## src/rtl/s3g_reply_seq.sv

```systemverilog
// ---------------------------------------------------------------------------
// s3g_reply_seq
//
// Reply sequencer for the S3G host link. Starts the command executor for
// each good packet (or skips it on a CRC error), waits for completion or
// timeout, then frames the reply
//     0xD5, 1+len, status, payload[0..len-1], crc8
// and streams it one byte at a time out of the UART the command came in on.
//
// Ports
//   i_clk, i_rst           clock, synchronous active-high reset
//   i_rx_packet_done/error packet receiver pulses, i_rx_cmd_src = port (0/1)
//   o_cmd_start            one-cycle executor start pulse
//   i_exec_done/status/len executor completion, status and payload length
//   o_reply_addr/i_reply_data  executor reply byte read port (combinational)
//   o_txN_data/o_txN_start/i_txN_busy  byte-wide UART transmitters 1 and 2
//   o_busy                 a reply is in progress
//   o_dropped              packet event ignored because busy
//
// state   | meaning
// --------+--------------------------------------------------------------
// IDLE    | waiting for a packet event
// EXEC    | executor running, timeout counter advancing
// HDR     | sync byte 0xD5
// LEN     | length byte (1 + payload length)
// STAT    | status byte
// DATA    | payload bytes, reply_addr = byte index
// CRC     | CRC-8 over status and payload
// Each send state has a SEND phase (r_wait = 0, start strobe high) and a
// WAIT phase (r_wait = 1) that polls the selected UART's busy.
// ---------------------------------------------------------------------------
module s3g_reply_seq #(
    parameter int unsigned TIMEOUT = 1000000
) (
    input  logic       i_clk,
    input  logic       i_rst,
    input  logic       i_rx_packet_done,
    input  logic       i_rx_packet_error,
    input  logic       i_rx_cmd_src,
    output logic       o_cmd_start,
    input  logic       i_exec_done,
    input  logic [7:0] i_exec_status,
    input  logic [4:0] i_exec_len,
    output logic [3:0] o_reply_addr,
    input  logic [7:0] i_reply_data,
    output logic [7:0] o_tx1_data,
    output logic       o_tx1_start,
    input  logic       i_tx1_busy,
    output logic [7:0] o_tx2_data,
    output logic       o_tx2_start,
    input  logic       i_tx2_busy,
    output logic       o_busy,
    output logic       o_dropped
);

    typedef enum logic [2:0] {
        ST_IDLE,
        ST_EXEC,
        ST_HDR,
        ST_LEN,
        ST_STAT,
        ST_DATA,
        ST_CRC
    } state_t;

    localparam logic [23:0] TMO_LAST    = 24'(TIMEOUT - 1);
    localparam logic [7:0]  SYNC_BYTE   = 8'hD5;
    localparam logic [7:0]  STS_CRC_ERR = 8'h83;
    localparam logic [7:0]  STS_TIMEOUT = 8'h8C;

    // Receiver's CRC-8 (Dallas/Maxim iButton: reflected poly 0x8C, LSB first).
    function automatic logic [7:0] crc8_upd(input logic [7:0] crc, input logic [7:0] data);
        logic [7:0] x;
        x = crc ^ data;
        for (int i = 0; i < 8; i++) begin
            x = x[0] ? ((x >> 1) ^ 8'h8C) : (x >> 1);
        end
        return x;
    endfunction

    state_t      r_state;
    logic        r_wait;
    logic        r_port;
    logic [23:0] r_cnt;
    logic [7:0]  r_status;
    logic [7:0]  r_crc;
    logic [4:0]  r_len;
    logic [4:0]  r_idx;
    logic        r_cmd_start;
    logic        r_tx1_start;
    logic        r_tx2_start;
    logic [7:0]  r_tx1_data;
    logic [7:0]  r_tx2_data;
    logic        r_busy;
    logic        r_dropped;

    logic        w_tx_busy;
    logic        w_advance;
    logic        w_send;
    logic        w_send_port;
    logic [7:0]  w_send_byte;
    logic [7:0]  w_crc_next;
    logic [4:0]  w_len_clamped;
    logic        w_rx_any;

    // Byte to launch on the next edge. Start strobes are registered, so the
    // SEND phase is the cycle right after this decision.
    always_comb begin
        w_tx_busy     = r_port ? i_tx2_busy : i_tx1_busy;
        w_advance     = r_wait && !w_tx_busy;
        w_len_clamped = (i_exec_len > 5'd16) ? 5'd16 : i_exec_len;
        w_rx_any      = i_rx_packet_done || i_rx_packet_error;
        w_send        = 1'b0;
        w_send_port   = r_port;
        w_send_byte   = 8'h00;
        case (r_state)
            ST_IDLE: begin
                // Error path launches the header straight away on the new port.
                if (i_rx_packet_error && !i_rx_packet_done) begin
                    w_send      = 1'b1;
                    w_send_port = i_rx_cmd_src;
                    w_send_byte = SYNC_BYTE;
                end
            end
            ST_EXEC: begin
                if (i_exec_done || (r_cnt == TMO_LAST)) begin
                    w_send      = 1'b1;
                    w_send_byte = SYNC_BYTE;
                end
            end
            ST_HDR: begin
                if (w_advance) begin
                    w_send      = 1'b1;
                    w_send_byte = {3'b000, r_len} + 8'd1;
                end
            end
            ST_LEN: begin
                if (w_advance) begin
                    w_send      = 1'b1;
                    w_send_byte = r_status;
                end
            end
            ST_STAT: begin
                if (w_advance) begin
                    w_send      = 1'b1;
                    w_send_byte = (r_len == 5'd0) ? r_crc : i_reply_data;
                end
            end
            ST_DATA: begin
                if (w_advance) begin
                    w_send      = 1'b1;
                    w_send_byte = (r_idx == r_len) ? r_crc : i_reply_data;
                end
            end
            default: begin
            end
        endcase
    end

    assign w_crc_next = crc8_upd(r_crc, w_send_byte);

    always_ff @(posedge i_clk) begin
        if (i_rst) begin
            r_state     <= ST_IDLE;
            r_wait      <= 1'b0;
            r_port      <= 1'b0;
            r_cnt       <= 24'd0;
            r_status    <= 8'h00;
            r_crc       <= 8'h00;
            r_len       <= 5'd0;
            r_idx       <= 5'd0;
            r_cmd_start <= 1'b0;
            r_tx1_start <= 1'b0;
            r_tx2_start <= 1'b0;
            r_tx1_data  <= 8'h00;
            r_tx2_data  <= 8'h00;
            r_busy      <= 1'b0;
            r_dropped   <= 1'b0;
        end else begin
            r_cmd_start <= 1'b0;
            r_dropped   <= (r_state != ST_IDLE) && w_rx_any;
            r_tx1_start <= w_send && !w_send_port;
            r_tx2_start <= w_send && w_send_port;
            if (w_send) begin
                // The idle port's data is kept at zero.
                r_tx1_data <= w_send_port ? 8'h00 : w_send_byte;
                r_tx2_data <= w_send_port ? w_send_byte : 8'h00;
                r_wait     <= 1'b0;
            end

            case (r_state)
                ST_IDLE: begin
                    if (i_rx_packet_done) begin
                        r_port      <= i_rx_cmd_src;
                        r_cmd_start <= 1'b1;
                        r_cnt       <= 24'd0;
                        r_busy      <= 1'b1;
                        r_state     <= ST_EXEC;
                    end else if (i_rx_packet_error) begin
                        r_port   <= i_rx_cmd_src;
                        r_status <= STS_CRC_ERR;
                        r_len    <= 5'd0;
                        r_crc    <= 8'h00;
                        r_idx    <= 5'd0;
                        r_busy   <= 1'b1;
                        r_state  <= ST_HDR;
                    end
                end
                ST_EXEC: begin
                    // exec_done has priority over a coincident expiry.
                    if (i_exec_done) begin
                        r_status <= i_exec_status;
                        r_len    <= w_len_clamped;
                        r_crc    <= 8'h00;
                        r_idx    <= 5'd0;
                        r_state  <= ST_HDR;
                    end else if (r_cnt == TMO_LAST) begin
                        r_status <= STS_TIMEOUT;
                        r_len    <= 5'd0;
                        r_crc    <= 8'h00;
                        r_idx    <= 5'd0;
                        r_state  <= ST_HDR;
                    end else begin
                        r_cnt <= r_cnt + 24'd1;
                    end
                end
                ST_HDR: begin
                    if (!r_wait) begin
                        r_wait <= 1'b1;
                    end else if (w_advance) begin
                        r_state <= ST_LEN;
                    end
                end
                ST_LEN: begin
                    if (!r_wait) begin
                        r_wait <= 1'b1;
                    end else if (w_advance) begin
                        r_crc   <= w_crc_next;
                        r_state <= ST_STAT;
                    end
                end
                ST_STAT: begin
                    if (!r_wait) begin
                        r_wait <= 1'b1;
                    end else if (w_advance) begin
                        if (r_len == 5'd0) begin
                            r_state <= ST_CRC;
                        end else begin
                            r_crc   <= w_crc_next;
                            r_state <= ST_DATA;
                        end
                    end
                end
                ST_DATA: begin
                    // Index stays on the byte being sent through its SEND cycle.
                    if (!r_wait) begin
                        r_wait <= 1'b1;
                        r_idx  <= r_idx + 5'd1;
                    end else if (w_advance) begin
                        if (r_idx == r_len) begin
                            r_state <= ST_CRC;
                        end else begin
                            r_crc <= w_crc_next;
                        end
                    end
                end
                ST_CRC: begin
                    if (!r_wait) begin
                        r_wait <= 1'b1;
                    end else if (w_advance) begin
                        r_busy  <= 1'b0;
                        r_state <= ST_IDLE;
                    end
                end
                default: begin
                    r_state <= ST_IDLE;
                end
            endcase
        end
    end

    assign o_cmd_start  = r_cmd_start;
    assign o_reply_addr = r_idx[3:0];
    assign o_tx1_data   = r_tx1_data;
    assign o_tx1_start  = r_tx1_start;
    assign o_tx2_data   = r_tx2_data;
    assign o_tx2_start  = r_tx2_start;
    assign o_busy       = r_busy;
    assign o_dropped    = r_dropped;

endmodule

```

## config.mk

```make
export PLATFORM = ihp-sg13g2
export DESIGN_NAME = s3g_reply_seq
export DESIGN_NICKNAME = d
export VERILOG_FILES = /design/src/rtl/s3g_reply_seq.sv
export SDC_FILE = /design/constraint.sdc
export NUM_CORES = 1
export LEC_CHECK = 0
export BUFFER_PORTS_ARGS = -buffer_cell sg13g2_buf_2
export CORE_MARGIN = 20
export CORE_UTILIZATION = 64
export CTS_CLUSTER_DIAMETER = 80
export DETAILED_ROUTE_END_ITERATION = 6
export PLACE_DENSITY_LB_ADDON = 0.25
export SLEW_MARGIN = 20
export SYNTH_ARGS = -nofsm -noshare
export SYNTH_HDL_FRONTEND = slang
export SYNTH_SLANG_ARGS = --single-unit
```

## constraint.sdc

```tcl
create_clock -name i_clk -period 5.45 [get_ports i_clk]
set_input_delay 0.2725 -clock i_clk [delete_from_list [all_inputs] [get_ports i_clk]]
set_output_delay 0.2725 -clock i_clk [all_outputs]
set_load 0.02 [all_outputs]
```

* Yosys cells after proc, flatten, opt, wreduce, memory -nomap -nowiden
Cells that the tools add are included.
Cells by class: multiply operators 0, add/sub/neg operators 3, equality and inequality tests 29, order comparisons 1, multiplexer cells 85, shift operators 0, bitwise operators 10, div/mod/pow operators 0, reduce and logical (&&, ||, !) cells 28
Operators with widths (number):
- 8-bit 2-to-1 mux | 33
- 24-bit 2-to-1 mux | 3
- 24-bit case mux with 2 select lines | 1
- 8-bit case mux with 6 select lines | 1
- 3-bit 2-to-1 mux | 15
- 8-bit case mux with 5 select lines | 1
- 2-bit inequality test, second input constant | 19
- 5-bit 2-to-1 mux | 7
- 24-bit by 1-bit adder with 24-bit output, second input constant | 1
- 24-bit by 20-bit equality test with 1-bit output, second input constant | 1
- 2-bit NOT with 3-bit output | 8
- 3-bit case mux with 7 select lines | 1
- 1-bit 2-to-1 mux | 16
- 8-bit case mux with 2 select lines | 1
- 5-bit case mux with 3 select lines | 1
- 13-bit AND reduction | 1
- 12-bit AND reduction | 1
- 4-bit AND reduction | 3
- 5-bit case mux with 2 select lines | 1
- 3-bit equality test, second input constant | 3
- 8-bit XOR | 1
- 5-bit by 1-bit adder with 6-bit output, second input constant | 1
- 3-bit by 2-bit equality test with 1-bit output, second input constant | 2
- 6-bit 2-to-1 mux | 1
- other kinds (22) | 33
Storage, ports and cells: output and inout bits 25, input bits 29, bits in read-only memories 0, memories kept 0, memory bits (writable) 0, word-level logic and storage cells 171, flip-flop bits (word level) 76, bits in latches 0

* Logic depth before layout (Yosys ltp)
Gate-level depths: netlist of run 1.
word-level depth 26, mapped depth 13, depth with buffers taken out 9

* Worst setup path before layout of run 1
No wires, ideal clock.
path kind flip-flop to flip-flop, start point register r_cnt[4], end point register r_crc[7], required time 5.334 ns, arrival 1.657 ns, buffers on the path 2, period minus slack after synthesis 1.773 ns, stages on the path, launching flop included 11, library setup time 0.116 ns, slack 3.677 ns, path through dfrbpq_1 -> and4_1 -> nand4_1 -> nor4_2 -> nor3_2 -> or3_1 -> buf_4 -> or3_1 -> buf_2 -> nor4_1 -> or3_1
On the way: word-level cells in the longest chain between the ends 19, elaborated cells on any way between the ends 28, classes of those cells 2 x eq/ne; 19 x mux; 5 x bitwise; 2 x reduce/logical
RTL lines:
- start: declaration | line 84 | logic [23:0] r_cnt;
- start signal: assignment | line 224 | r_cnt <= r_cnt + 24'd1;
- 24-bit by 20-bit equality test with 1-bit output * | line 126, 217
- 1-bit logical OR | line 126 | if (i_exec_done || (r_cnt == TMO_LAST)) begin
- 8-bit 2-to-1 mux | line 126
- 8-bit case mux with 6 select lines | line 116 | case (r_state)
- 8-bit XOR | line 74 | x = crc ^ data;
- 8-bit 2-to-1 mux / 2-bit NOT with 3-bit output (equally long branches)
- 8-bit 2-to-1 mux | line 76 | x = x[0] ? ((x >> 1) ^ 8'h8C) : (x >> 1);
- 8-bit 2-to-1 mux / 2-bit NOT with 3-bit output (equally long branches)
- 2-bit NOT with 3-bit output (no line) / 8-bit 2-to-1 mux (equally long branches)
- 8-bit 2-to-1 mux | line 76
- 2-bit NOT with 3-bit output (no line) / 8-bit 2-to-1 mux (equally long branches)
- 8-bit 2-to-1 mux (4 in series) | line 76
- 8-bit 2-to-1 mux, on equally long branches | line 260, 246
- 8-bit 2-to-1 mux, on equally long branches | line 259, 245
- 8-bit 2-to-1 mux, on equally long branches | line 256, 243
- 8-bit case mux with 5 select lines | line 191 | case (r_state)
- end signal: assignment | line 238 | r_crc <= w_crc_next;
- end signal: assignment | line 249 | r_crc <= w_crc_next;
- end signal: assignment | line 263 | r_crc <= w_crc_next;
- end: declaration | line 86 | logic [7:0] r_crc;
Mark *: on every way between the ends. The rest lies on a longest branch, timed or not. The select of a mux whose other input is x is not followed. A chain may end at the register's enable or synchronous reset.

* Final worst setup path of run 1
start point register r_len[0], end point register r_crc[1]
On the way: word-level cells in the longest chain between the ends 20, elaborated cells on any way between the ends 36, classes of those cells 1 x add/sub; 3 x eq/ne; 23 x mux; 7 x bitwise; 2 x reduce/logical
RTL lines:
- start: declaration | line 87 | logic [4:0] r_len;
- start signal: assignment | line 213 | r_len <= w_len_clamped;
- branches (longest 20 deep; another with 5-bit by 1-bit adder with 6-bit output)
Parallel ways; which one is timed is not known. The select of a mux whose other input is x is not followed.

==> key figures, run 1 <==
Setup path
  – Crit path cell chain: buf_1 > xnor2_1 > and4_1 > a221oi_1 > a221oi_1 > o21ai_1 > xnor2_1 > xnor2_1 > xor2_1 > o21ai_1
  – R2r setup slk: roughly 3.2 ns
  – CP Class: reg -> reg
  – Startpoint types: flip-flop
  – Crit path DAT: between 2 and 2.5 ns
  – CP peak stage delay: just over 0.4 ns
  – Reg2reg path depth: 10
  – Worst reg2reg endpoint: r_crc[1]
  – CP Capture Type: flip-flop
  – Most frequent CP cell: xnor2_1
  – CP required: 5.66 ns
  – CP max-delay cell: a221oi_1
  – Crit Path Max Fanout: 8
  – R2r startpoint: r_len[0]

Route
  – Total wire length: 16300 um
  – Post-route DRC: 0
  – Drt first pass iters: 4
  – Vias after detailed routing: around 4200
  – Routed Antenna Nets: 0
  – Vias per inst: 6.22
  – WL/cell: 24.0 um
  – Initial DRC count: 352

Clocking
  – CTS tree: done
  – CTS Hold Bufs: 0
  – Setup Fix Bufs, Post-CTS: 0
  – Sink Count: between 70 and 80
  – CTS HTree Levels: 4
  – Root Buffer: buf_4
  – Clock slew at reported path FFs: roughly 0.030 ns
  – Gates resized, CTS repair: 0
  – Max Root-Sink Buffers: 2
  – CTS buffer count: 17
  – Worst skew pair latency: between 0.3 and 0.4 ns

Layout
  – Area Overhead vs Synth: 14.3%
  – Nets: 707
  – # diodes: 0
  – Layout cell share with drive strength beyond 1: 0.112
  – Post-Layout Cell Count: between 600 and 700
  – Final Util: 0.767
  – Post-Layout Inst Area: about 9600 um2
  – Fillers: 559

Place
  – Placed Area: about 9000 um2
  – # port buffers: between 50 and 60
  – Dpl cells: between 600 and 700
  – Dpl hpwl: approximately 13000 um
  – GP Congestion: 0.500
  – Placement Setup Slack: 3.26 ns

Timing
  – Final setup fails: 0
  – Final Hold Vio Count: 0
  – Worst setup margin: ~3.2 ns
  – FMAX: approximately 450 MHz
  – Max-fanout violation count: 1
  – Slew headroom: 0.816
  – Worst slew pin tran: 0.461 ns
  – Final Cycle Share: 0.409
  – Final Max Slew Viols: 0
  – Setup tns final: 0 ns
  – Fin Clk Skew: between 0.004 and 0.005 ns
  – RSZ-0062 raised after global routing: false
  – Fin crit period: between 2 and 2.5 ns
  – Hold WS: roughly 0.11 ns

Global routing
  – Global-route wire length before repair: ~26000 um
  – Vias in the first global route: between 4000 and 5000
  – GRT Overall Usage: 0.0950
  – Remaining global-route overflow: 0
  – Largest net degree at the start of global routing: 17
  – Number of antenna violations at the first check in global routing: 0

Die
  – # IOs: 54
  – Core box area: approximately 13000 um2
  – Die Y: 155 um
  – Std-Cell Rows: 29
  – Starting Density: 0.671
  – Die footprint: roughly 24000 um2
  – # Taps: 0
  – Die X: between 150 and 200 um

Power and ir drop
  – Clock network power share: 0.230
  – Sw power: between 400 and 500 uW
  – VDD IR max: roughly 2.4 mV
  – Internal power: between 1 and 1.5 mW
  – Power Dens Cells: roughly 170 nW/um2
  – Combinational share of power: 0.238
  – P_leak: roughly 230 nW
  – Sequential Power Share: 0.532
  – Power, Total: about 1.6 mW
  – Sw Ratio: 0.262

Flow run
  – Max cap viols: 0

Yosys
  – Sequential area share after synthesis: 0.443
  – Average size of a mapped cell: about 15 um2
  – Number of library cell types mapped by synthesis: 34
  – Yosys warning count: 1
  – Post-synth top area share: 0.443
  – Top cells by area, synth: dfrbpq_1, nor2_1, a22oi_1
  – Post-Syn Area: 8400 um2
  – Leading area contributor after synthesis: dfrbpq_1
  – #FFs+latches synth: 76
  – Gate Count Post-Synth: 548

Run status
  – Failing checks: fanout limit
  – Status: finished, violations left

Worst hold path
  – Hold Path Class: in -> reg
  – Hold Startpoint: i_rst
  – Hold path cells: 2
  – Hold EP: o_tx1_data[0]
==> power by group through the flow <==
stage / Combinational (mW) / Sequential [mW] / Clock, mW
2_1_floorplan: 0.276 / 0.857 / 0
3_3_place_gp: 0.359 / 0.855 / 0
3_5_place_dp: 0.371 / 0.857 / 0
4_1_cts: 0.375 / 0.849 / 0.374
5_1_grt: 0.418 / 0.853 / 0.398
6_report: 0.381 / 0.849 / 0.368
==> cells in the final DEF (no fill, tap or decap), drive strengths merged <==
cell    netlist  final
a221oi        7      7
nor4         11     11
nand3        20     20
nor3         16     16
tiehi         1     76
dfrbpq       76     76
nand3b        6      6
nand2b        8      8
and2         10     10
nor2         83     83
a21o         11     11
a22oi        34     34
mux2          4      4
a21oi        38     38
nand2        36     36
xnor2        23     23
o21ai        31     31
and4          4      4
or3           4      4
xor2         24     24
buf          47    100
nand4        11     11
nor2b        13     13
or2           4      4
and3          9      9
inv          12     16
or4           5      5
==> worst max path at each step <==
stage	to	from	slack, ns
floorplan	r_crc[7]	r_cnt[4]	3.68
global placement	r_crc[1]	r_len[0]	3.34
detailed placement	r_crc[1]	r_len[0]	3.26
CTS	r_crc[1]	r_len[0]	3.26
global route	r_crc[6]	r_len[0]	3.07
finish	r_crc[1]	r_len[0]	3.22
==> logic make-up (layout without fill, tap and decap cells) <==
group | count (synthesis) | in the layout | share of synthesized area
muxes | 4 | 4 | 0.00864
DFF | 76 | 76 | 0.443
AOI/OAI and AO/OA | 121 | 121 | 0.148
other | 1 | 76 | 0.000864
buffers and inverters | 59 | 116 | 0.0615
and+or+nand+nor | 240 | 240 | 0.257
xor gates and xnor gates | 47 | 47 | 0.0812
==> final cells by class <==
class | instances | area [um2] | share of cell area
clock inverter | 4 | 21.8 | 0.00227
multi-input combinational | 412 | 4160 | 0.433
clock buffer | 17 | 392 | 0.0408
inverter | 12 | 65.3 | 0.00680
tie | 76 | 552 | 0.0574
timing repair buffer | 83 | 699 | 0.0727
sequential | 76 | 3720 | 0.387
==> state kept, by name (all words and copies together) (netlist names) <==
| name | flops |
|---|---|
| o_busy | 1 |
| o_cmd_start | 1 |
| o_dropped | 1 |
| o_tx1_data | 8 |
| o_tx1_start | 1 |
| o_tx2_data | 8 |
| o_tx2_start | 1 |
| r_cnt | 24 |
| r_crc | 8 |
| r_idx | 5 |
| r_len | 5 |
| r_port | 1 |
| r_state | 3 |
| r_status | 8 |
| r_wait | 1 |
==> worst max-delay path, delay by kind of cell, from the launching register on <==
| kind | cells | cell delay, ns |
|---|---|---|
| DFF | 1 | 0.18 |
| buffers and inverters | 1 | 0.17 |
| xor gates and xnor gates | 4 | 0.64 |
| AOI/OAI and AO/OA | 4 | 0.96 |
| and+or+nand+nor | 1 | 0.17 |
==> synth_stat cells <==
cell type	number
or2_1	4
and2_1	10
a22oi_1	34
nand4_1	11
a21oi_2	1
a221oi_1	7
buf_4	4
nand3b_1	6
o21ai_1	31
buf_1	30
a21o_1	11
nand2b_1	8
xor2_1	24
and4_1	4
nor3_2	2
mux2_1	4
inv_1	12
or4_1	5
buf_2	9
dfrbpq_1	76
nand2_1	36
nor4_2	2
tiehi	1
and3_1	9
or3_1	4
nand3_1	20
buf_8	4
a21oi_1	37
nor2_1	82
nor3_1	14
xnor2_1	23
nor2_2	1
nor4_1	9
nor2b_1	13
==> layer usage <==
| metal | track usage | wire (um) | vias up |
|---|---|---|---|
| Metal1 | - | - | 2156 |
| Metal2 | 0.259 | 8780 | 1910 |
| Metal3 | 0.133 | 6560 | 163 |
| Metal4 | 0.00405 | 998 | 2 |
| Metal5 | 0 | 5 | - |
(Power assumes the default switching activity.)
==> run 2: changes to the inputs <==
--- a/config.mk
+++ b/config.mk
@@ -7,7 +7,7 @@
 export LEC_CHECK = 0
 export BUFFER_PORTS_ARGS = -buffer_cell sg13g2_buf_2
 export CORE_MARGIN = 20
-export CORE_UTILIZATION = 64
+export CORE_UTILIZATION = 54
 export CTS_CLUSTER_DIAMETER = 80
 export DETAILED_ROUTE_END_ITERATION = 6
 export PLACE_DENSITY_LB_ADDON = 0.25
==> constraint.sdc (replaced) <==
create_clock -name i_clk -period 2 [get_ports i_clk]
set_input_delay 0.1 -clock i_clk [delete_from_list [all_inputs] [get_ports i_clk]]
set_output_delay 0.1 -clock i_clk [all_outputs]
set_load 0.02 [all_outputs]
==> key figures, run 2 (synthesis results as in run 1) <==
Setup path
  – CP peak stage delay: 0.26 ns (-0.15 ns)
  – R2r startpoint: r_len[0]
  – CP Capture Type: flip-flop
  – CP top delay family: simple AND/OR/NAND/NOR gates
  – R2r setup slk: 0.04 ns (-3.18 ns)
  – Reg2reg path depth: 10 (unchanged)
  – Crit Path Max Fanout: 6 (-2)
  – Worst reg2reg endpoint: r_crc[7]
  – WP depth: 10 (unchanged)
  – Crit path cell chain: xnor2_1 > and4_2 > a221oi_1 > a221oi_1 > xnor2_1 > buf_1 > nand3_1 > a21oi_2 > nor4_1 > or3_1
  – CP Capture Point: r_crc[7]
  – CP Class: reg -> reg
  – WP buf/inv: 1 (unchanged)
  – Crit. Startpoint: r_len[0]
  – CP required: 2.22 ns (-3.44 ns)
  – CP max-delay cell: dfrbpq_1
  – Startpoint types: flip-flop
  – Crit path DAT: 2.18 ns (-0.26 ns)

Timing
  – Final Cycle Share: 0.980 (+0.570)
  – Worst slew pin tran: 0.259 ns (-0.201 ns)
  – RSZ-0062 raised after global routing: true
  – Final Max Slew Viols: 0 (unchanged)
  – Final Hold Vio Count: 0 (unchanged)
  – Max-fanout violation count: 1 (unchanged)
  – Fin Clk Skew: 0.00218 ns (-0.00265 ns)
  – FMAX: 510 MHz (+14%)
  – Slew headroom: 0.897 (+0.0803)
  – Setup tns final: 0 ns (unchanged)
  – Final setup fails: 0 (unchanged)
  – Fin crit period: 1.96 ns (-0.272 ns)

Layout
  – Final Util: 0.677 (-0.0901)
  – Area Overhead vs Synth: 21.2%
  – Commonest cells after routing, fill and taps aside: nor2_1, tiehi, dfrbpq_1
  – Reg with most FFs: r_cnt
  – Max reg flops: 24 (unchanged)
  – Layout cell share with drive strength beyond 1: 0.130 (+0.0180)
  – Most common cell after layout, fill and taps aside: nor2_1
  – Nets: 759 (+7.4%)
  – Fillers: 771 (+38%)
  – # diodes: 0 (unchanged)

Clocking
  – Root Buffer: buf_4
  – CTS HTree Levels: 4 (unchanged)
  – Sink Count: 76 (unchanged)
  – CTS buffer count: 17 (unchanged)
  – Max Root-Sink Buffers: 2 (unchanged)
  – CTS tree: done
  – Worst skew pair latency: 0.33 ns (about the same)
  – Clock slew at reported path FFs: 0.03 ns (about the same)

Power and ir drop
  – Sw Ratio: 0.262 (about the same)
  – Sequential Power Share: 0.519 (-0.013)
  – Combinational share of power: 0.257 (+0.019)
  – Clock network power share: 0.224 (-0.006)
  – Sw power: 1.17 mW (+180%)
  – P_leak: 348 nW (+53%)
  – Power, Total: 4.46 mW (+180%)
  – Power Dens Cells: 438 nW/um2 (+160%)
  – VDD IR max: 5.05 mV (+110%)
  – Internal power: 3.29 mW (+180%)

Global routing
  – GRT Overall Usage: 0.0870 (-0.00798)
  – Vias in the first global route: 4249 (+3.5%)
  – Global-route wire length before repair: 26800 um (+2.4%)
  – Largest net degree at the start of global routing: 17 (unchanged)
  – Remaining global-route overflow: 0 (unchanged)
  – Number of antenna violations at the first check in global routing: 0 (unchanged)

Place
  – # port buffers: 53 (unchanged)
  – GP Congestion: 0.505 (+1.1%)
  – Dpl hpwl: 13500 um (+4.5%)

Run status
  – Failing checks: fanout limit
  – Status: finished, violations left

Route
  – Drt first pass iters: 4 (unchanged)
  – Total wire length: 17300 um (+5.9%)
  – Initial DRC count: 266 (-24%)
  – WL/cell: 23.6 um (-1.6%)
  – Vias per inst: 5.95 (-4.3%)
  – Routed Antenna Nets: 0 (unchanged)
  – Post-route DRC: 0 (unchanged)
  – Vias after detailed routing: 4358 (+3.0%)

Die
  – Die Y: 165 um (+6.6%)
  – Core box area: 15000 um2 (+20%)
  – # Taps: 0 (unchanged)
  – Die X: 165 um (+6.6%)
  – # IOs: 54 (unchanged)
  – Die footprint: 27100 um2 (+14%)
  – Std-Cell Rows: 32 (+10%)
  – Starting Density: 0.559 (-0.112)

Flow run
  – Max cap viols: 0 (unchanged)

Worst hold path
  – Hold Path Class: in -> reg
[run 2: cell count changes in the layout (fill, tap and decap cells not counted), moves of 4 or more]
cell and change:
nor3_2 +4, dlygate4sd3_1 +13, buf_1 +35, buf_2 +4, nor3_1 -4
[run 2: power groups by stage]
stage                     registers (mW)  logic, mW  clock network (mW)
after floorplan                     2.34      0.752                   0
after global placement              2.33       1.02                   0
after detailed placement            2.33       1.04                   0
after CTS                           2.31       1.08                1.02
after global routing                2.32       1.25                1.07
final                               2.31       1.15               0.996
[run 2: worst min path at each step]
stage | start | to | slack (ns) | cells past startpoint
6_report | i_rx_cmd_src | r_port | 0.04 | 3
5_1_grt | i_rx_cmd_src | r_port | 0.01 | 3
4_1_cts | i_rx_cmd_src | r_port | 0.03 | 3
3_5_place_dp | r_status[2] | r_status[2] | 0.29 | 2
3_3_place_gp | r_status[2] | r_status[2] | 0.28 | 2
2_1_floorplan | i_exec_len[0] | r_len[0] | 0.21 | 2
[run 2: worst reg2reg max path: cells and delay by family, from the launching register on]
| kind | cells | stage delay [ns] |
|---|---|---|
| and+or+nand+nor | 4 | 0.61 |
| AOI/OAI and AO/OA | 3 | 0.50 |
| xor gates and xnor gates | 2 | 0.35 |
| DFF | 1 | 0.26 |
| buffers and inverters | 1 | 0.12 |
[run 2: cell type report]
cell class	instances	area (um2)	area share
clock inverters	4	21.8	0.00214
repair buffers	135	1200	0.118
tie cells	76	552	0.0542
flip-flops and latches	76	3730	0.366
multi-input cells	412	4220	0.415
inverters	12	65.3	0.00641
clock buffers	17	392	0.0385
[run 2: metal layers]
layer,routed length [um],GRT usage,share of wire,vias to the layer above
Metal1,-,-,-,2258
Metal5,2,0,0.00012,-
Metal2,9670,0.234,0.56,1953
Metal3,6780,0.124,0.39,145
Metal4,846,0.00339,0.049,2
[run 2: through the flow]
| stage | instance area, um2 | instances | hold slack [ns] | setup slack [ns] |
|---|---|---|---|---|
| after CTS | 10000 | 717 | 0.0322 | 0.0111 |
| after detailed placement | 9360 | 681 | 0.285 | 0.00387 |
| after global placement | 9360 | 681 | 0.277 | 0.0695 |
| final | 10200 | 732 | 0.0446 | 0.0406 |
| after global routing | 10200 | 732 | 0.0139 | -0.0620 |
| after floorplan | 8950 | 623 | 0.214 | 0.227 |
[run 2: repair_timing]
action                     CTS  global route
pin swaps                    1            12
hold buffers                13             0
setup endpoints to repair    2            16
setup buffers                2            15
hold endpoints to repair    17             0
resized for setup            1            16
==> run 3: changes to the inputs <==
--- a/config.mk
+++ b/config.mk
@@ -9,6 +9,7 @@
 export CORE_MARGIN = 20
 export CORE_UTILIZATION = 54
 export CTS_CLUSTER_DIAMETER = 80
+export CTS_CLUSTER_SIZE = 8
 export DETAILED_ROUTE_END_ITERATION = 6
 export PLACE_DENSITY_LB_ADDON = 0.25
 export SLEW_MARGIN = 20
==> constraint.sdc (replaced) <==
create_clock -name i_clk -period 2 [get_ports i_clk]
set_input_delay 0 -clock i_clk [delete_from_list [all_inputs] [get_ports i_clk]]
set_output_delay 0 -clock i_clk [all_outputs]
set_load 0.02 [all_outputs]
==> key figures, run 3 (synthesis results as in run 1) <==
Global routing
  – Layer with the highest usage: Metal2
  – Largest net degree at the start of global routing: 17 (unchanged)
  – GRT Overall Usage: 0.0868 (-0.000222)
  – Global-route wire length before repair: 26600 um (-0.54%)
  – Remaining global-route overflow: 0 (unchanged)
  – Grt Metal2 use: 0.236 (+0.00220)
  – Number of antenna violations at the first check in global routing: 0 (unchanged)
  – Vias in the first global route: 4172 (-1.8%)
  – Metal3 usage: 0.124 (+0.000131)
  – Metal4 Resource Use GR: 0 (-0.00339)

Timing
  – RSZ-0062 raised after global routing: true
  – Final Cycle Share: 0.960 (-0.0199)
  – Worst slew pin tran: 0.257 ns (-0.00199 ns)
  – Fin Clk Skew: 0.00588 ns (+0.00371 ns)
  – Final setup fails: 0 (unchanged)
  – FMAX: 521 MHz (+2.1%)
  – Max-fanout violation count: 1 (unchanged)
  – Slew headroom: 0.897 (about the same)
  – Final Hold Vio Count: 0 (unchanged)
  – Fin crit period: 1.92 ns (-0.0399 ns)
  – Final Max Slew Viols: 0 (unchanged)

Place
  – # port buffers: 53 (unchanged)
  – Dpl cells: 681 (unchanged)
  – Dpl hpwl: 13700 um (+1.4%)
  – GP Congestion: 0.506 (+0.22%)
  – Placed Area: 9360 um2 (unchanged)

Layout
  – Layout cell share with drive strength beyond 1: 0.124 (-0.00546)
  – Fillers: 744 (-3.5%)
  – Footprint of the multi-input gates: 4200 um2 (-0.47%)
  – Post-Layout Inst Area: 10200 um2 (+0.30%)
  – Register Area: 3730 um2 (unchanged)
  – Nets: 759 (unchanged)
  – Area Overhead vs Synth: 21.5%
  – Reg with most FFs: r_cnt
  – # diodes: 0 (unchanged)
  – Commonest cells after routing, fill and taps aside: nor2_1, tiehi, dfrbpq_1
  – Post-Layout Cell Count: 732 (unchanged)
  – Most common cell after layout, fill and taps aside: nor2_1
  – Max reg flops: 24 (unchanged)

Worst hold path
  – Hold Path Class: in -> reg

Clocking
  – Worst skew pair latency: 0.33 ns (about the same)
  – Clock slew at reported path FFs: 0.03 ns (about the same)
  – CTS HTree Levels: 4 (unchanged)
  – Root Buffer: buf_4
  – Sink Count: 76 (unchanged)
  – CTS tree: done
  – CTS buffer count: 17 (unchanged)
  – Max Root-Sink Buffers: 2 (unchanged)

Die
  – # Taps: 0 (unchanged)
  – Die Y: 165 um (unchanged)
  – Core box area: 15000 um2 (unchanged)
  – Die X: 165 um (unchanged)
  – Starting Density: 0.559 (unchanged)
  – Die footprint: 27100 um2 (unchanged)
  – # IOs: 54 (unchanged)
  – Std-Cell Rows: 32 (unchanged)

Setup path
  – CP peak stage delay: 0.26 ns (about the same)
  – CP max-delay cell: dfrbpq_1
  – CP required: 2.22 ns (about the same)
  – CP Class: reg -> reg
  – Crit path cell chain: xor2_1 > buf_1 > nor3_2 > a21o_1 > nand4_1 > a21oi_2 > xor2_1 > xnor2_1 > nor4_1 > or3_1
  – Startpoint types: flip-flop
  – Most frequent CP cell: xor2_1
  – Crit Path Max Fanout: 6 (unchanged)
  – Crit path DAT: 2.14 ns (-0.04 ns)
  – R2r setup slk: 0.08 ns (+0.04 ns)
  – CP Capture Type: flip-flop

Power and ir drop
  – P_leak: 354 nW (+1.9%)
  – Clock network power share: 0.226 (+0.002)
  – Combinational share of power: 0.257 (about the same)
  – Power Dens Cells: 438 nW/um2 (+0.19%)
  – Internal power: 3.30 mW (+0.30%)
  – Sw power: 1.18 mW (+1.0%)
  – Sequential Power Share: 0.518 (about the same)
  – Sw Ratio: 0.264 (+0.00143)
  – VDD IR max: 5.28 mV (+4.4%)

Run status
  – Failing checks: fanout limit
  – Status: finished, violations left

Route
  – Vias per inst: 5.98 (+0.44%)
  – Initial DRC count: 268 (+0.75%)
  – Drt first pass iters: 4 (unchanged)
  – Routed Antenna Nets: 0 (unchanged)
  – Post-route DRC: 0 (unchanged)
  – WL/cell: 23.6 um (-0.16%)
  – Total wire length: 17300 um (-0.16%)
  – Vias after detailed routing: 4377 (+0.44%)

Flow run
  – Max cap viols: 0 (unchanged)
run 3: worst paths after layout:
path | start | endpoint | depth (start not counted)
max reg2reg | r_len[2] | r_crc[7] | 10
min reg2reg | r_status[3] | r_status[3] | 2
max | r_len[2] | r_crc[7] | 10
min | i_rx_packet_done | o_cmd_start | 4
run 3: routing by layer:
layer   vias up  wire, um  part of all wire
Metal5        -         0                 0
Metal4        0       814             0.047
Metal3      167      6800              0.39
Metal2     1957      9670              0.56
Metal1     2253         -                 -
run 3: area by class of cell:
class	count	area share
Clock buffer	17	0.0384
Clock inverter	4	0.00213
Timing Repair Buffer	135	0.123
Multi-Input combinational cell	412	0.412
Inverter	12	0.00639
Tie cell	76	0.0540
Sequential cell	76	0.365
run 3: worst max-delay path, delay by kind of cell (launching register included):
kind / cells / cell delay (ns)
AND/OR/NAND/NOR: 4 / 0.63
XOR/XNOR: 3 / 0.46
AO/OA/AOI/OAI: 2 / 0.34
flip-flops: 1 / 0.26
buffers and inverters: 1 / 0.11
run 3: power groups by stage:
stage	logic, mW	clock network, mW	registers (mW)
after floorplan	0.752	0	2.34
after global placement	1.02	0	2.33
after detailed placement	1.04	0	2.33
after CTS	1.08	1.03	2.31
after global routing	1.25	1.10	2.33
final	1.15	1.01	2.32
run 3: repair_timing:
action / CTS / global route
setup buffers: 0 / 12
gates resized for setup: 0 / 13
endpoints found under the setup margin: 0 / 12
hold buffers: 18 / 0
endpoints found under the hold margin: 20 / 0
run 3: through the flow:
step | setup slack (ns) | utilization | setup TNS (ns) | power, mW | hold WS, ns
after floorplan | 0.227 | - | 0 | 3.09 | 0.114
after global placement | 0.0719 | 0.622 | 0 | 3.35 | 0.180
after detailed placement | 0.0311 | 0.622 | 0 | 3.37 | 0.190
after CTS | 0.00845 | 0.669 | 0 | 4.42 | 0.0142
after global routing | -0.0582 | 0.679 | -0.120 | 4.67 | 0.0153
final | 0.0804 | 0.679 | 0 | 4.48 | 0.0188
